`src/rtl/core_oamdma.sv`:
```
// rtl/core_oamdma.sv - OAM DMA controller: halts the core and copies one 256-byte page to a fixed port
//
// Purpose:
//   A core write of the page number to P_trig_addr halts the core and starts a
//   256-byte copy from {page, 8'h00}..{page, 8'hFF} to P_dest_addr, one read
//   and one write per byte, aligned so that every DMA read falls on a get cycle.
//
// Ports:
//   I_clock        in   system clock, rising edge
//   I_reset        in   asynchronous active-high reset
//   I_mcyc         in   end-of-M-cycle strobe; all state advances only when high
//   I_cpu_addr     in   [15:0] core address
//   I_cpu_wr_data  in   [7:0]  core write data
//   I_cpu_rdwr     in   core direction (1 = read, 0 = write)
//   I_rd_data      in   [7:0]  bus read data, valid with I_mcyc
//   O_addr         out  [15:0] arbitrated bus address
//   O_wr_data      out  [7:0]  arbitrated bus write data
//   O_rdwr         out  arbitrated bus direction (1 = read, 0 = write)
//   O_cpu_ready    out  0 stalls the core
//   O_busy         out  high while a transfer is pending or active

module core_oamdma #(
  parameter logic [15:0] P_trig_addr = 16'h4014,
  parameter logic [15:0] P_dest_addr = 16'h2004
) (
  input  logic        I_clock,
  input  logic        I_reset,
  input  logic        I_mcyc,
  input  logic [15:0] I_cpu_addr,
  input  logic [7:0]  I_cpu_wr_data,
  input  logic        I_cpu_rdwr,
  input  logic [7:0]  I_rd_data,
  output logic [15:0] O_addr,
  output logic [7:0]  O_wr_data,
  output logic        O_rdwr,
  output logic        O_cpu_ready,
  output logic        O_busy
);

  typedef enum logic [2:0] {
    ST_IDLE  = 3'd0,
    ST_HALT  = 3'd1,
    ST_ALIGN = 3'd2,
    ST_READ  = 3'd3,
    ST_WRITE = 3'd4
  } state_t;

  state_t      state_q, state_d;
  logic        parity_q, parity_d;   // 0 = get cycle, 1 = put cycle
  logic [7:0]  page_q, page_d;
  logic [7:0]  index_q, index_d;
  logic [7:0]  data_q, data_d;

  always_ff @(posedge I_clock or posedge I_reset) begin
    if (I_reset) begin
      state_q  <= ST_IDLE;
      parity_q <= 1'b0;
      page_q   <= 8'h00;
      index_q  <= 8'h00;
      data_q   <= 8'h00;
    end else begin
      state_q  <= state_d;
      parity_q <= parity_d;
      page_q   <= page_d;
      index_q  <= index_d;
      data_q   <= data_d;
    end
  end

  always_comb begin
    state_d  = state_q;
    parity_d = parity_q;
    page_d   = page_q;
    index_d  = index_q;
    data_d   = data_q;
    if (I_mcyc) begin
      parity_d = ~parity_q;
      case (state_q)
        ST_IDLE: begin
          if (!I_cpu_rdwr && (I_cpu_addr == P_trig_addr)) begin
            page_d  = I_cpu_wr_data;
            index_d = 8'h00;
            state_d = ST_HALT;
          end
        end
        ST_HALT: begin
          // The core only honours the halt on a read cycle; writes run through.
          // Current parity 1 means the following cycle is a get, so the read
          // can start immediately; otherwise burn one cycle in ALIGN.
          if (I_cpu_rdwr) begin
            state_d = parity_q ? ST_READ : ST_ALIGN;
          end
        end
        ST_ALIGN: begin
          state_d = ST_READ;
        end
        ST_READ: begin
          data_d  = I_rd_data;
          state_d = ST_WRITE;
        end
        ST_WRITE: begin
          index_d = index_q + 8'h01;
          state_d = (index_q == 8'hFF) ? ST_IDLE : ST_READ;
        end
        default: begin
          state_d = ST_IDLE;
        end
      endcase
    end
  end

  // Bus ownership depends only on registered state; pass-through otherwise.
  always_comb begin
    O_addr    = I_cpu_addr;
    O_wr_data = I_cpu_wr_data;
    O_rdwr    = I_cpu_rdwr;
    case (state_q)
      ST_READ: begin
        O_addr    = {page_q, index_q};
        O_wr_data = data_q;
        O_rdwr    = 1'b1;
      end
      ST_WRITE: begin
        O_addr    = P_dest_addr;
        O_wr_data = data_q;
        O_rdwr    = 1'b0;
      end
      default: begin
        O_addr    = I_cpu_addr;
        O_wr_data = I_cpu_wr_data;
        O_rdwr    = I_cpu_rdwr;
      end
    endcase
  end

  assign O_cpu_ready = (state_q == ST_IDLE);
  assign O_busy      = ~O_cpu_ready;

endmodule
```
`config.mk`:
```
export PLATFORM = ihp-sg13g2
export DESIGN_NAME = core_oamdma
export DESIGN_NICKNAME = d
export VERILOG_FILES = /design/src/rtl/core_oamdma.sv
export SDC_FILE = /design/constraint.sdc
export NUM_CORES = 1
export LEC_CHECK = 0
export ABC_AREA = 1
export BUFFER_PORTS_ARGS = -buffer_cell sg13g2_buf_2
export CORE_MARGIN = 24
export CORE_UTILIZATION = 45
export DETAILED_ROUTE_END_ITERATION = 10
export PLACE_DENSITY = 0.73
export SYNTH_ARGS = -nofsm -noshare
export SYNTH_HDL_FRONTEND = slang
export SYNTH_SLANG_ARGS = --single-unit
```
`constraint.sdc`:
```
create_clock -name I_clock -period 1.7 [get_ports I_clock]
set_clock_uncertainty 0.2 [all_clocks]
set_input_delay 0.255 -clock I_clock [delete_from_list [all_inputs] [get_ports I_clock]]
set_output_delay 0.255 -clock I_clock [all_outputs]
set_load 0.005 [all_outputs]
```
Word level (Yosys, flattened, before mapping)
Index checks and enable logic that the tools add are counted.
- shift-type cells: 0
- equal/unequal tests: 8
- add/subtract/negate cells: 1
- divide/modulo/power cells: 0
- muxes and demuxes: 10
- reduce and logical (&&, ||, !) cells: 9
- bitwise gates (word level): 2
- magnitude comparators: 0
- multipliers: 0
- operators with widths (operator ; number):
    case mux 16 bit (2 select lines) ; 1
    equality test 16 x 15 -> 1 bit (second input constant) ; 1
    2-to-1 mux 8 bit ; 2
    case mux 8 bit (2 select lines) ; 1
    case mux 3 bit (5 select lines) ; 1
    AND reduction 3 bit ; 3
    adder 8 x 1 -> 8 bit (second input constant) ; 1
    equality test 8 bit (second input constant) ; 1
    equality test 3 x 2 -> 1 bit (second input constant) ; 2
    2-to-1 mux 3 bit ; 2
    equality test 3 x 1 -> 1 bit (second input constant) ; 1
    equality test 3 bit (second input constant) ; 1
    logical NOT 3 bit ; 1
    2-to-1 mux 2 bit ; 1
    inequality test 2 x 1 -> 1 bit (second input constant) ; 1
    inequality test 2 bit (second input constant) ; 1
    inverter 1 bit ; 2
    case mux 1 bit (2 select lines) ; 1
    AND reduction 2 bit ; 1
    nonzero test 2 bit ; 1
    OR reduction 2 bit ; 1
    logical AND 1 bit ; 1
    logical NOT 1 bit ; 1
    2-to-1 mux 1 bit ; 1
- memories kept: 0
- RAM bits: 0
- input bits: 36
- output and inout port bits: 27
- bits in latches: 0
- memory bits (read-only): 0
- register bits after elaboration: 28

Depth between registers and ports, before layout
Gate-level depths: netlist (run 1).
- depth after elaboration: 4
- mapped depth: 10
- depth with buffers taken out: 10

Worst setup path before layout (run 1)
Ideal clock, no wire load.
- path type: register to output
- start point: reg state_q[0]
- end point: out O_wr_data[0]
- stages on the path, launching flop included: 9
- path slack: 445 ps
- arrival: 800 ps
- cell sequence: dfrbpq_1 > inv_1 > nor2_1 > nand2_2 > inv_2 > nor2_1 > buf_2 > nor2_1 > a21oi_1
- cells in the longest elaborated chain, start to end: 3
- ends and longest elaborated chain (what ; line ; RTL):
    from (decl) ; 48 ; state_t state_q, state_d;
    from (signal assigned) ; 62 ; state_q <= state_d;
    equality test 3 bit or equality test 3 x 2 -> 1 bit (tied branches) ; 117 ; case (state_q)
    OR reduction 2 bit (no line) (*) ; n/a ;
    2-to-1 mux 8 bit (*) ; 117 ;
    to (decl) ; 34 ; output logic [7:0] O_wr_data,
Mark *: on every way between the ends. The rest lies on a longest branch, timed or not.

Worst setup path in the final report (run 1)
- start point: reg state_q[1]
- end point: out O_wr_data[5]
The elaborated chain is that of the path after synthesis.

==> qor.yml, run 1 <==
floorplanning:
  die_width_um: 131
  start_util_pct: 47.2
  rows: 21
  nWellTaps: 0
  ios: 63
  die_y_um: 131
  dieArea_mm2: 0.0171
  core_area_mm2: 0.00655
sta:
  finalCritPeriodShare_pct: 93.7
  finalSetupViolCount: 0
  drv_fanout: 0
  finalHoldViolCount: 0
  maxSlewViolCount: 0
  worst_slew_pin_slew_ns: 0.236
  max_freq_mhz: 628
  final.min_clock_period_ns: 1.59
  maxSlewHeadroom_pct: 90.6
clocking:
  numCtsBuffers: 5
  postCtsHoldBufs: 0
  clock_latency_ns: 0.19
  cts_root_buffer: "buf_4"
  cts_tree: "built"
  clock_path_buffers: 2
  htreeDepth: 2
  cts_sinks: 28
  post-cts-setup-buffers: 0
  clkTransAtPathRegs_ns: 0.05
  cts_resized: 2
detailed_routing:
  dr.pass1.iters: 4
  drc: 0
  drt_iter0_drc: 77
  wl_metal4_um: 79
  wl_per_cell_um: 22.8
  top_layer_used: "Metal5"
  wl_metal2_um: 3920
  vias: 1631
  drtAntennaViolNets: 0
  via_per_inst: 5.21
  dr_wl_metal3_um: 3120
  drt_wl_total_um: 7140
global_route:
  grt_pass1_wl_um: 10700
  gr-usage-all-layers_pct: 5.54
  grt-ovfl-total: 0
  grt_max_degree: 9
  grt_pass1_vias: 1685
  antenna_found_initial: 0
synth:
  synth_seq_cells: 28
  synth-xor-area-share_pct: 0.938
  yosys.area.top_type: "dfrbpq_1"
  muxShareOfSynthArea_pct: 4.69
  synth.distinct_cells: 25
  synth_comb_area_leader: "simple AND/OR/NAND/NOR gates"
  synth_compound_area_share_pct: 12.5
  syn_area_per_cell_um2: 13.2
  synth_top_area_share_pct: 44.3
  ys_seq_area_share_pct: 44.3
  syn-num-nets: 270
  syn_area_mm2: 0.00309
  synth_area_leaders: "dfrbpq_1 44%, nand2_1 13%, nor2_1 7.3%, inv_1 6.2%, a21oi_1 5.9%"
  ys_warn_count: 1
  syn_inst: 234
  synth-simple-area-share_pct: 28.0
layout:
  nNetsFinal: 351
  drive_above_1_share_pct: 28.4
  final_core_util_pct: 58.1
  final_area_mm2: 0.00381
  diodes: 0
  syn_to_final_growth_pct: 23.1
  nFillCells: 399
flow_run:
  drv_cap: 0
min_path:
  hp-class: "in2reg"
  min_from: "I_mcyc"
  min_path_cells: 2
status:
  status: "completed"
place:
  placed_area_mm2: 0.00371
  port_buffers: 62
  gp_congestion: 0.561
  dp_hpwl_um: 6090
pwr:
  vdd_drop_max_mv: 13.1
  leakage_uw: 0.185
  p_per_area_mw_per_mm2: 609
worst_setup_path:
  setup.worst_path.start: "state_q[1]"
  crit_type: "reg2out"
  critPathArrivalTime_ns: 1.14
  startpoint_type: "flop"
  r2r_start: "state_q[1]"
  cp_data_required_time_ns: 1.24
  reg2reg_depth: 8
  cp_max_fo: 8
  end_kind: "primary output"
critical path, cell delays in order (launching register included):
cell and delay [ns]:
dfrbpq_2 0.22, nor2_2 0.09, inv_2 0.06, nor2_1 0.09, nor2_1 0.06, buf_2 0.11, buf_1 0.11, nor2_1 0.07
a21oi_1 0.04, buf_2 0.08
area by class of cell:
type,count,area (µm²),share of cell area (%)
repair buffers,80,706,18.5
inverters,39,220,5.76
flip-flops and latches,28,1380,36.2
multi-input cells,161,1430,37.6
clock buffers,5,72.6,1.91
metrics by stage:
step,setup WS [ns],cells,TNS [ns],hold slack [ns],total power [µW]
floorplan,0.445,234,0,0.0559,1660
global placement,0.213,308,0,0.0779,2050
detailed placement,0.185,308,0,0.0783,2070
CTS,0.000541,313,0,0.0353,2320
global route,-0.00461,313,-0.00461,0.0315,2470
finish,0.107,313,0,0.0350,2320
layer usage:
layer   vias to the layer above  GRT usage, %
Metal2                      694          13.6
Metal3                       21          9.05
Metal5                        -             0
Metal1                      914             -
Metal4                        2             0
synth_stat cells (all sizes together):
| library cell | instances |
|---|---|
| a21oi | 22 |
| a22oi | 3 |
| buf | 6 |
| dfrbpq | 28 |
| inv | 39 |
| mux2 | 8 |
| nand2 | 58 |
| nand2b | 1 |
| nand3 | 4 |
| nand4 | 1 |
| nor2 | 36 |
| nor2b | 2 |
| nor3 | 7 |
| nor4 | 1 |
| o21ai | 16 |
| xnor2 | 1 |
| xor2 | 1 |
cell families after synthesis:
| family | after synthesis |
|---|---|
| xor gates and xnor gates | 2 |
| and+or+nand+nor | 110 |
| buffers and inverters | 45 |
| AOI/OAI and AO/OA | 41 |
| muxes | 8 |
| DFF | 28 |
final timing paths:
check | endpoint | slack, ns
setup / recovery | O_wr_data[5] | 0.11
hold / removal | parity_q | 0.04
setup reg to reg | page_q[6] | 0.34
hold reg to reg | parity_q | 0.09
max in group asynchronous | index_q[1] | 0.80
min in group asynchronous | page_q[3] | 0.20
registers in the layout (all words and copies together) (netlist names):
signal,flops
parity_q,1
index_q,8
page_q,8
data_q,8
state_q,3
cell usage in the layout, fill, tap and decap left out, types with 2 or more instances in the layout:
cell,n
dfrbpq_2,3
nor2_2,6
dfrbpq_1,25
nand2_1,57
mux2_1,8
a21oi_2,2
nor2b_1,2
nor3_1,5
inv_2,4
inv_1,35
a21oi_1,20
buf_2,65
nand3_1,4
a22oi_1,3
buf_1,14
nor2_1,30
nor3_2,2
buf_4,6
o21ai_1,16
power breakdown:
group / switching, µW / total (µW) / internal [µW]
Clock: 134 / 243 / 109
Sequential: 80.3 / 1180 / 1100
Combinational: 485 / 896 / 411
Total: 699 / 2320 / 1620
Power figures use the tool's default switching activity.
==> inputs of run 2 (changes only) <==
--- a/config.mk
+++ b/config.mk
@@ -7,7 +7,7 @@
 export LEC_CHECK = 0
 export ABC_AREA = 1
 export BUFFER_PORTS_ARGS = -buffer_cell sg13g2_buf_2
-export CORE_MARGIN = 24
+export CORE_MARGIN = 22
 export CORE_UTILIZATION = 45
 export DETAILED_ROUTE_END_ITERATION = 10
 export PLACE_DENSITY = 0.73
==> constraint.sdc (replaced) <==
create_clock -name I_clock -period 1.5 [get_ports I_clock]
set_clock_uncertainty 0.2 [all_clocks]
set_input_delay 0.225 -clock I_clock [delete_from_list [all_inputs] [get_ports I_clock]]
set_output_delay 0.225 -clock I_clock [all_outputs]
set_load 0.005 [all_outputs]
==> qor.yml, run 2 (synthesis gave the netlist of run 1 again) <==
status:
  status: "completed"
global_route:
  grt_pass1_vias: 1769
  grt-ovfl-total: 0
  grt_max_degree: 9
  grt_pass1_wl_um: 11000
  antenna_found_initial: 0
  gr-usage-all-layers_pct: 6.23
layout:
  final_common_cell: "buf_2"
  drive_above_1_share_pct: 34.7
  largestRegisters: "data_q x8, index_q x8, page_q x8"
  diodes: 0
  final_cell_mix: "66 x buf_2, 53 x nand2_1, 33 x inv_1, 25 x dfrbpq_1, 22 x nor2_1"
  syn_to_final_growth_pct: 33.2
  nNetsFinal: 367
  stdcell_count: 329
worst_setup_path:
  path_cells: "inv_4 -> nor2_2 -> nand2_2 -> buf_4 -> buf_4 -> o21ai_1 -> buf_2"
  cp_slowest_cell: "dfrbpq_2"
  crit_family: "buffers and inverters"
  crit_type: "reg2out"
  cp_max_fo: 8
  cp_num_buf_inv: 4
  startpoint_type: "flop"
  reg2reg_depth: 7
  cp_common_cell: "buf_4"
  cp_data_required_time_ns: 1.07
  critPathMaxStageDelay_ns: 0.22
  critical_path_cell_count: 7
  critPathArrivalTime_ns: 1.03
  end_kind: "primary output"
clocking:
  clock_path_buffers: 2
  cts_tree: "built"
  clock_latency_ns: 0.20
  cts_sinks: 28
  htreeDepth: 2
  clkTransAtPathRegs_ns: 0.05
  numCtsBuffers: 5
  cts_root_buffer: "buf_4"
sta:
  worst_slew_pin_slew_ns: 0.234
  rsz0062_at_grt: "yes"
  max_freq_mhz: 689
  finalHoldViolCount: 0
  drv_fanout: 0
  maxSlewViolCount: 0
  finalCritPeriodShare_pct: 96.8
  final.min_clock_period_ns: 1.45
  finalSetupViolCount: 0
  maxSlewHeadroom_pct: 90.7
floorplanning:
  core_area_mm2: 0.00655
  start_util_pct: 47.2
  die_y_um: 127
  ios: 63
  die_width_um: 127
  nWellTaps: 0
  dieArea_mm2: 0.0161
  rows: 21
place:
  gp_congestion: 0.545
  dpl.cell_count: 311
  port_buffers: 62
  dp_hpwl_um: 5830
pwr:
  switching_share_pct: 30.3
  p_int_uw: 2060
  leakage_uw: 0.173
  vdd_drop_max_mv: 10.6
  p_sw_uw: 895
  power_frac_clock_pct: 9.5
  comb_power_share_pct: 45.1
  pwr-share-seq_pct: 45.4
  p_per_area_mw_per_mm2: 717
  p_total_uw: 2960
flow_run:
  drv_cap: 0
detailed_routing:
  drt_iter0_drc: 54
  drt_wl_total_um: 7280
  wl_per_cell_um: 22.1
  dr.pass1.iters: 4
  drtAntennaViolNets: 0
  via_per_inst: 5.24
  vias: 1723
  drc: 0
min_path:
  min_path_cells: 3
  hp-class: "in2reg"
==> run 2: cell types whose count changed in the layout (fill, tap and decap cells not counted), sizes merged <==
cell / previous run / this run
buf: 85 / 99
dlygate4sd3: 0 / 2
==> run 2: routing by layer <==
metal	vias to the layer above	global-route usage, %	wire length, µm
Metal1	953	-	-
Metal4	0	0	122
Metal2	744	16.3	3970
Metal5	-	0	0
Metal3	26	9.50	3190
==> run 2: repair_timing <==
action | in CTS | in global routing
hold buffers | 2 | 0
setup endpoints to repair | 24 | 23
pin swaps | 1 | 5
setup buffers | 4 | 7
resized for setup | 18 | 25
hold endpoints to repair | 2 | 0
==> run 2: final timing paths <==
| path | start | to | slack (ns) |
|---|---|---|---|
| worst max-delay path | state_q[0] | O_addr[0] | 0.05 |
| worst min-delay path | I_cpu_wr_data[0] | page_q[0] | 0.008 |
| worst max register to register | index_q[0] | state_q[1] | 0.19 |
| worst min register to register | parity_q | parity_q | 0.08 |
| max in group asynchronous | I_reset | state_q[0] | 0.62 |
| min in group asynchronous | I_reset | parity_q | 0.18 |
==> run 2: power groups by stage <==
stage | combinational [µW] | clock (µW) | sequential, µW
after floorplan | 563 | 0 | 1320
after global placement | 998 | 0 | 1330
after detailed placement | 1010 | 0 | 1340
after CTS | 1130 | 284 | 1330
after global routing | 1470 | 313 | 1350
final | 1330 | 280 | 1340
==> run 2: layout make-up <==
type | instances | area, µm²
fillers | 376 | 2430
multi-input cells | 161 | 1490
flip-flops and latches | 28 | 1380
repair buffers | 96 | 947
inverters | 39 | 230
clock buffers | 5 | 72.6
==> run 2: worst min-delay path: stages <==
cell	delay (ns)
buf_2	0.06
inv_1	0.05
a21oi_2	0.05
==> run 2: through the flow <==
| step | instance area, µm² | setup TNS [ns] | hold slack [ns] | setup WS, ns | util [%] |
|---|---|---|---|---|---|
| after floorplan | 3090 | 0 | 0.0559 | 0.275 | - |
| after global placement | 3740 | 0 | 0.0695 | 0.0777 | 57.1 |
| after detailed placement | 3740 | 0 | 0.0721 | 0.0413 | 57.1 |
| after CTS | 3940 | 0 | 0.00135 | 0.00918 | 60.1 |
| after global routing | 4120 | -0.343 | 0.000724 | -0.0385 | 62.9 |
| final | 4120 | 0 | 0.00758 | 0.0481 | 62.9 |
==> inputs of run 3 (changes only) <==
--- a/config.mk
+++ b/config.mk
@@ -10,7 +10,7 @@
 export CORE_MARGIN = 22
 export CORE_UTILIZATION = 45
 export DETAILED_ROUTE_END_ITERATION = 10
-export PLACE_DENSITY = 0.73
+export PLACE_DENSITY = 0.76
 export SYNTH_ARGS = -nofsm -noshare
 export SYNTH_HDL_FRONTEND = slang
 export SYNTH_SLANG_ARGS = --single-unit
==> constraint.sdc (replaced) <==
create_clock -name I_clock -period 1.25 [get_ports I_clock]
set_clock_uncertainty 0.2 [all_clocks]
set_input_delay 0.1875 -clock I_clock [delete_from_list [all_inputs] [get_ports I_clock]]
set_output_delay 0.1875 -clock I_clock [all_outputs]
set_load 0.005 [all_outputs]
==> qor.yml, run 3 (synthesis gave the netlist of run 1 again) <==
worst_setup_path:
  setup.worst_path.start: "state_q[0]"
  end_kind: "primary output"
  cp_max_fo: 3
  critPathArrivalTime_ns: 1.11
  cp_data_required_time_ns: 0.86
  r2r_start: "state_q[0]"
  crit_type: "reg2out"
  startpoint_type: "flop"
sta:
  worst_slew_pin_slew_ns: 0.253
  maxSlewHeadroom_pct: 89.9
  finalHoldViolCount: 0
  finalSetupViolCount: 46
  drv_fanout: 0
  maxSlewViolCount: 0
  finalCritPeriodShare_pct: 119
  final.min_clock_period_ns: 1.49
  max_freq_mhz: 670
  setup_ws_ns: -0.243
  rsz0062_at_grt: "yes"
layout:
  seq_area_mm2: 0.00138
  stdcell_count: 386
  final_cell_mix: "73 x buf_2, 47 x buf_1, 33 x nand2_1, 32 x inv_1, 26 x dfrbpq_1"
  final_area_mm2: 0.00507
  nFillCells: 256
  multi_input_area_mm2: 0.00166
  syn_to_final_growth_pct: 63.9
  drive_above_1_share_pct: 43.5
  nNetsFinal: 424
  final_common_cell: "buf_2"
  largestRegisters: "data_q x8, index_q x8, page_q x8"
  diodes: 0
detailed_routing:
  vias: 2144
  drt_wl_total_um: 9680
  drt_iter0_drc: 123
  wl_metal4_um: 489
  dr_wl_metal3_um: 3750
  drc: 0
  drtAntennaViolNets: 0
  wl_metal2_um: 5440
  wl_per_cell_um: 25.1
  via_per_inst: 5.55
  dr.pass1.iters: 4
status:
  violations: "setup timing"
  status: "finished, violations left"
clocking:
  cts_sinks: 28
  cts_tree: "built"
  numCtsBuffers: 5
  clkTransAtPathRegs_ns: 0.05
  cts_root_buffer: "buf_4"
  clock_latency_ns: 0.20
  htreeDepth: 2
  clock_path_buffers: 2
pwr:
  p_per_area_mw_per_mm2: 846
  vdd_drop_max_mv: 13.6
  leakage_uw: 0.144
floorplanning:
  nWellTaps: 0
  die_y_um: 127
  start_util_pct: 47.2
  ios: 63
  die_width_um: 127
  rows: 21
  core_area_mm2: 0.00655
  dieArea_mm2: 0.0161
place:
  port_buffers: 62
  placed_area_mm2: 0.00398
  dpl.cell_count: 338
  gp_congestion: 0.536
  dp_hpwl_um: 6190
global_route:
  grt-ovfl-total: 0
  grt_pass1_wl_um: 13000
  antenna_found_initial: 0
  gr-usage-all-layers_pct: 7.38
  grt_max_degree: 9
  grt_pass1_vias: 1955
min_path:
  min_from: "I_mcyc"
  hp-class: "in2reg"
flow_run:
  drv_cap: 0
[run 3: final cells by class]
cell class | instances | share of cell area (%)
Timing Repair Buffer | 153 | 34.1
Multi-Input combinational cell | 161 | 32.7
Sequential cell | 28 | 27.1
Inverter | 39 | 4.72
Clock buffer | 5 | 1.43
[run 3: worst paths after layout]
check	endpoint	slack, ns	cells past startpoint
max in group asynchronous	index_q[2]	0.47	3
hold reg to reg	parity_q	0.09	1
setup reg to reg	state_q[0]	-0.16	13
hold / removal	index_q[0]	0.08	3
min in group asynchronous	state_q[0]	0.17	2
setup / recovery	O_addr[14]	-0.24	9
[run 3: power by group]
part / internal (µW) / switching, µW
Clock: 148 / 186
Sequential: 1490 / 98.9
Combinational: 1290 / 1080
[run 3: through the flow]
step	setup slack [ns]	total power, µW	utilization [%]	setup TNS, ns	hold slack, ns
final	-0.243	4290	77.4	-7.65	0.0824
after floorplan	0.0621	2260	-	0	0.0559
after global routing	-0.299	4500	77.4	-10.45	0.0818
after CTS	-0.207	3590	70.3	-4.32	0.0274
after global placement	-0.104	2900	60.7	-2.25	0.0693
after detailed placement	-0.134	2930	60.7	-3.01	0.0737
[run 3: critical path, stage by stage, from the launching register on]
cell and delay, ns:
dfrbpq_2 0.22, nor2_2 0.05, inv_2 0.04, nor2_2 0.05, nor2_2 0.14, buf_8 0.13
buf_16 0.07, inv_8 0.02, o21ai_1 0.07, buf_2 0.10
[run 3: layer usage]
| metal | up-vias | GRT usage (%) | share of wire (%) |
|---|---|---|---|
| Metal1 | 1064 | - | - |
| Metal2 | 968 | 20.5 | 56 |
| Metal3 | 110 | 10.3 | 39 |
| Metal4 | 2 | 0 | 5.1 |
| Metal5 | - | 0 | 0.010 |
[run 3: timing repair]
action                     CTS  global route
resized for setup           19            83
hold endpoints to repair    17             0
pin swaps                    6            15
setup buffers               21            13
setup endpoints to repair   41            54
hold buffers                17             0
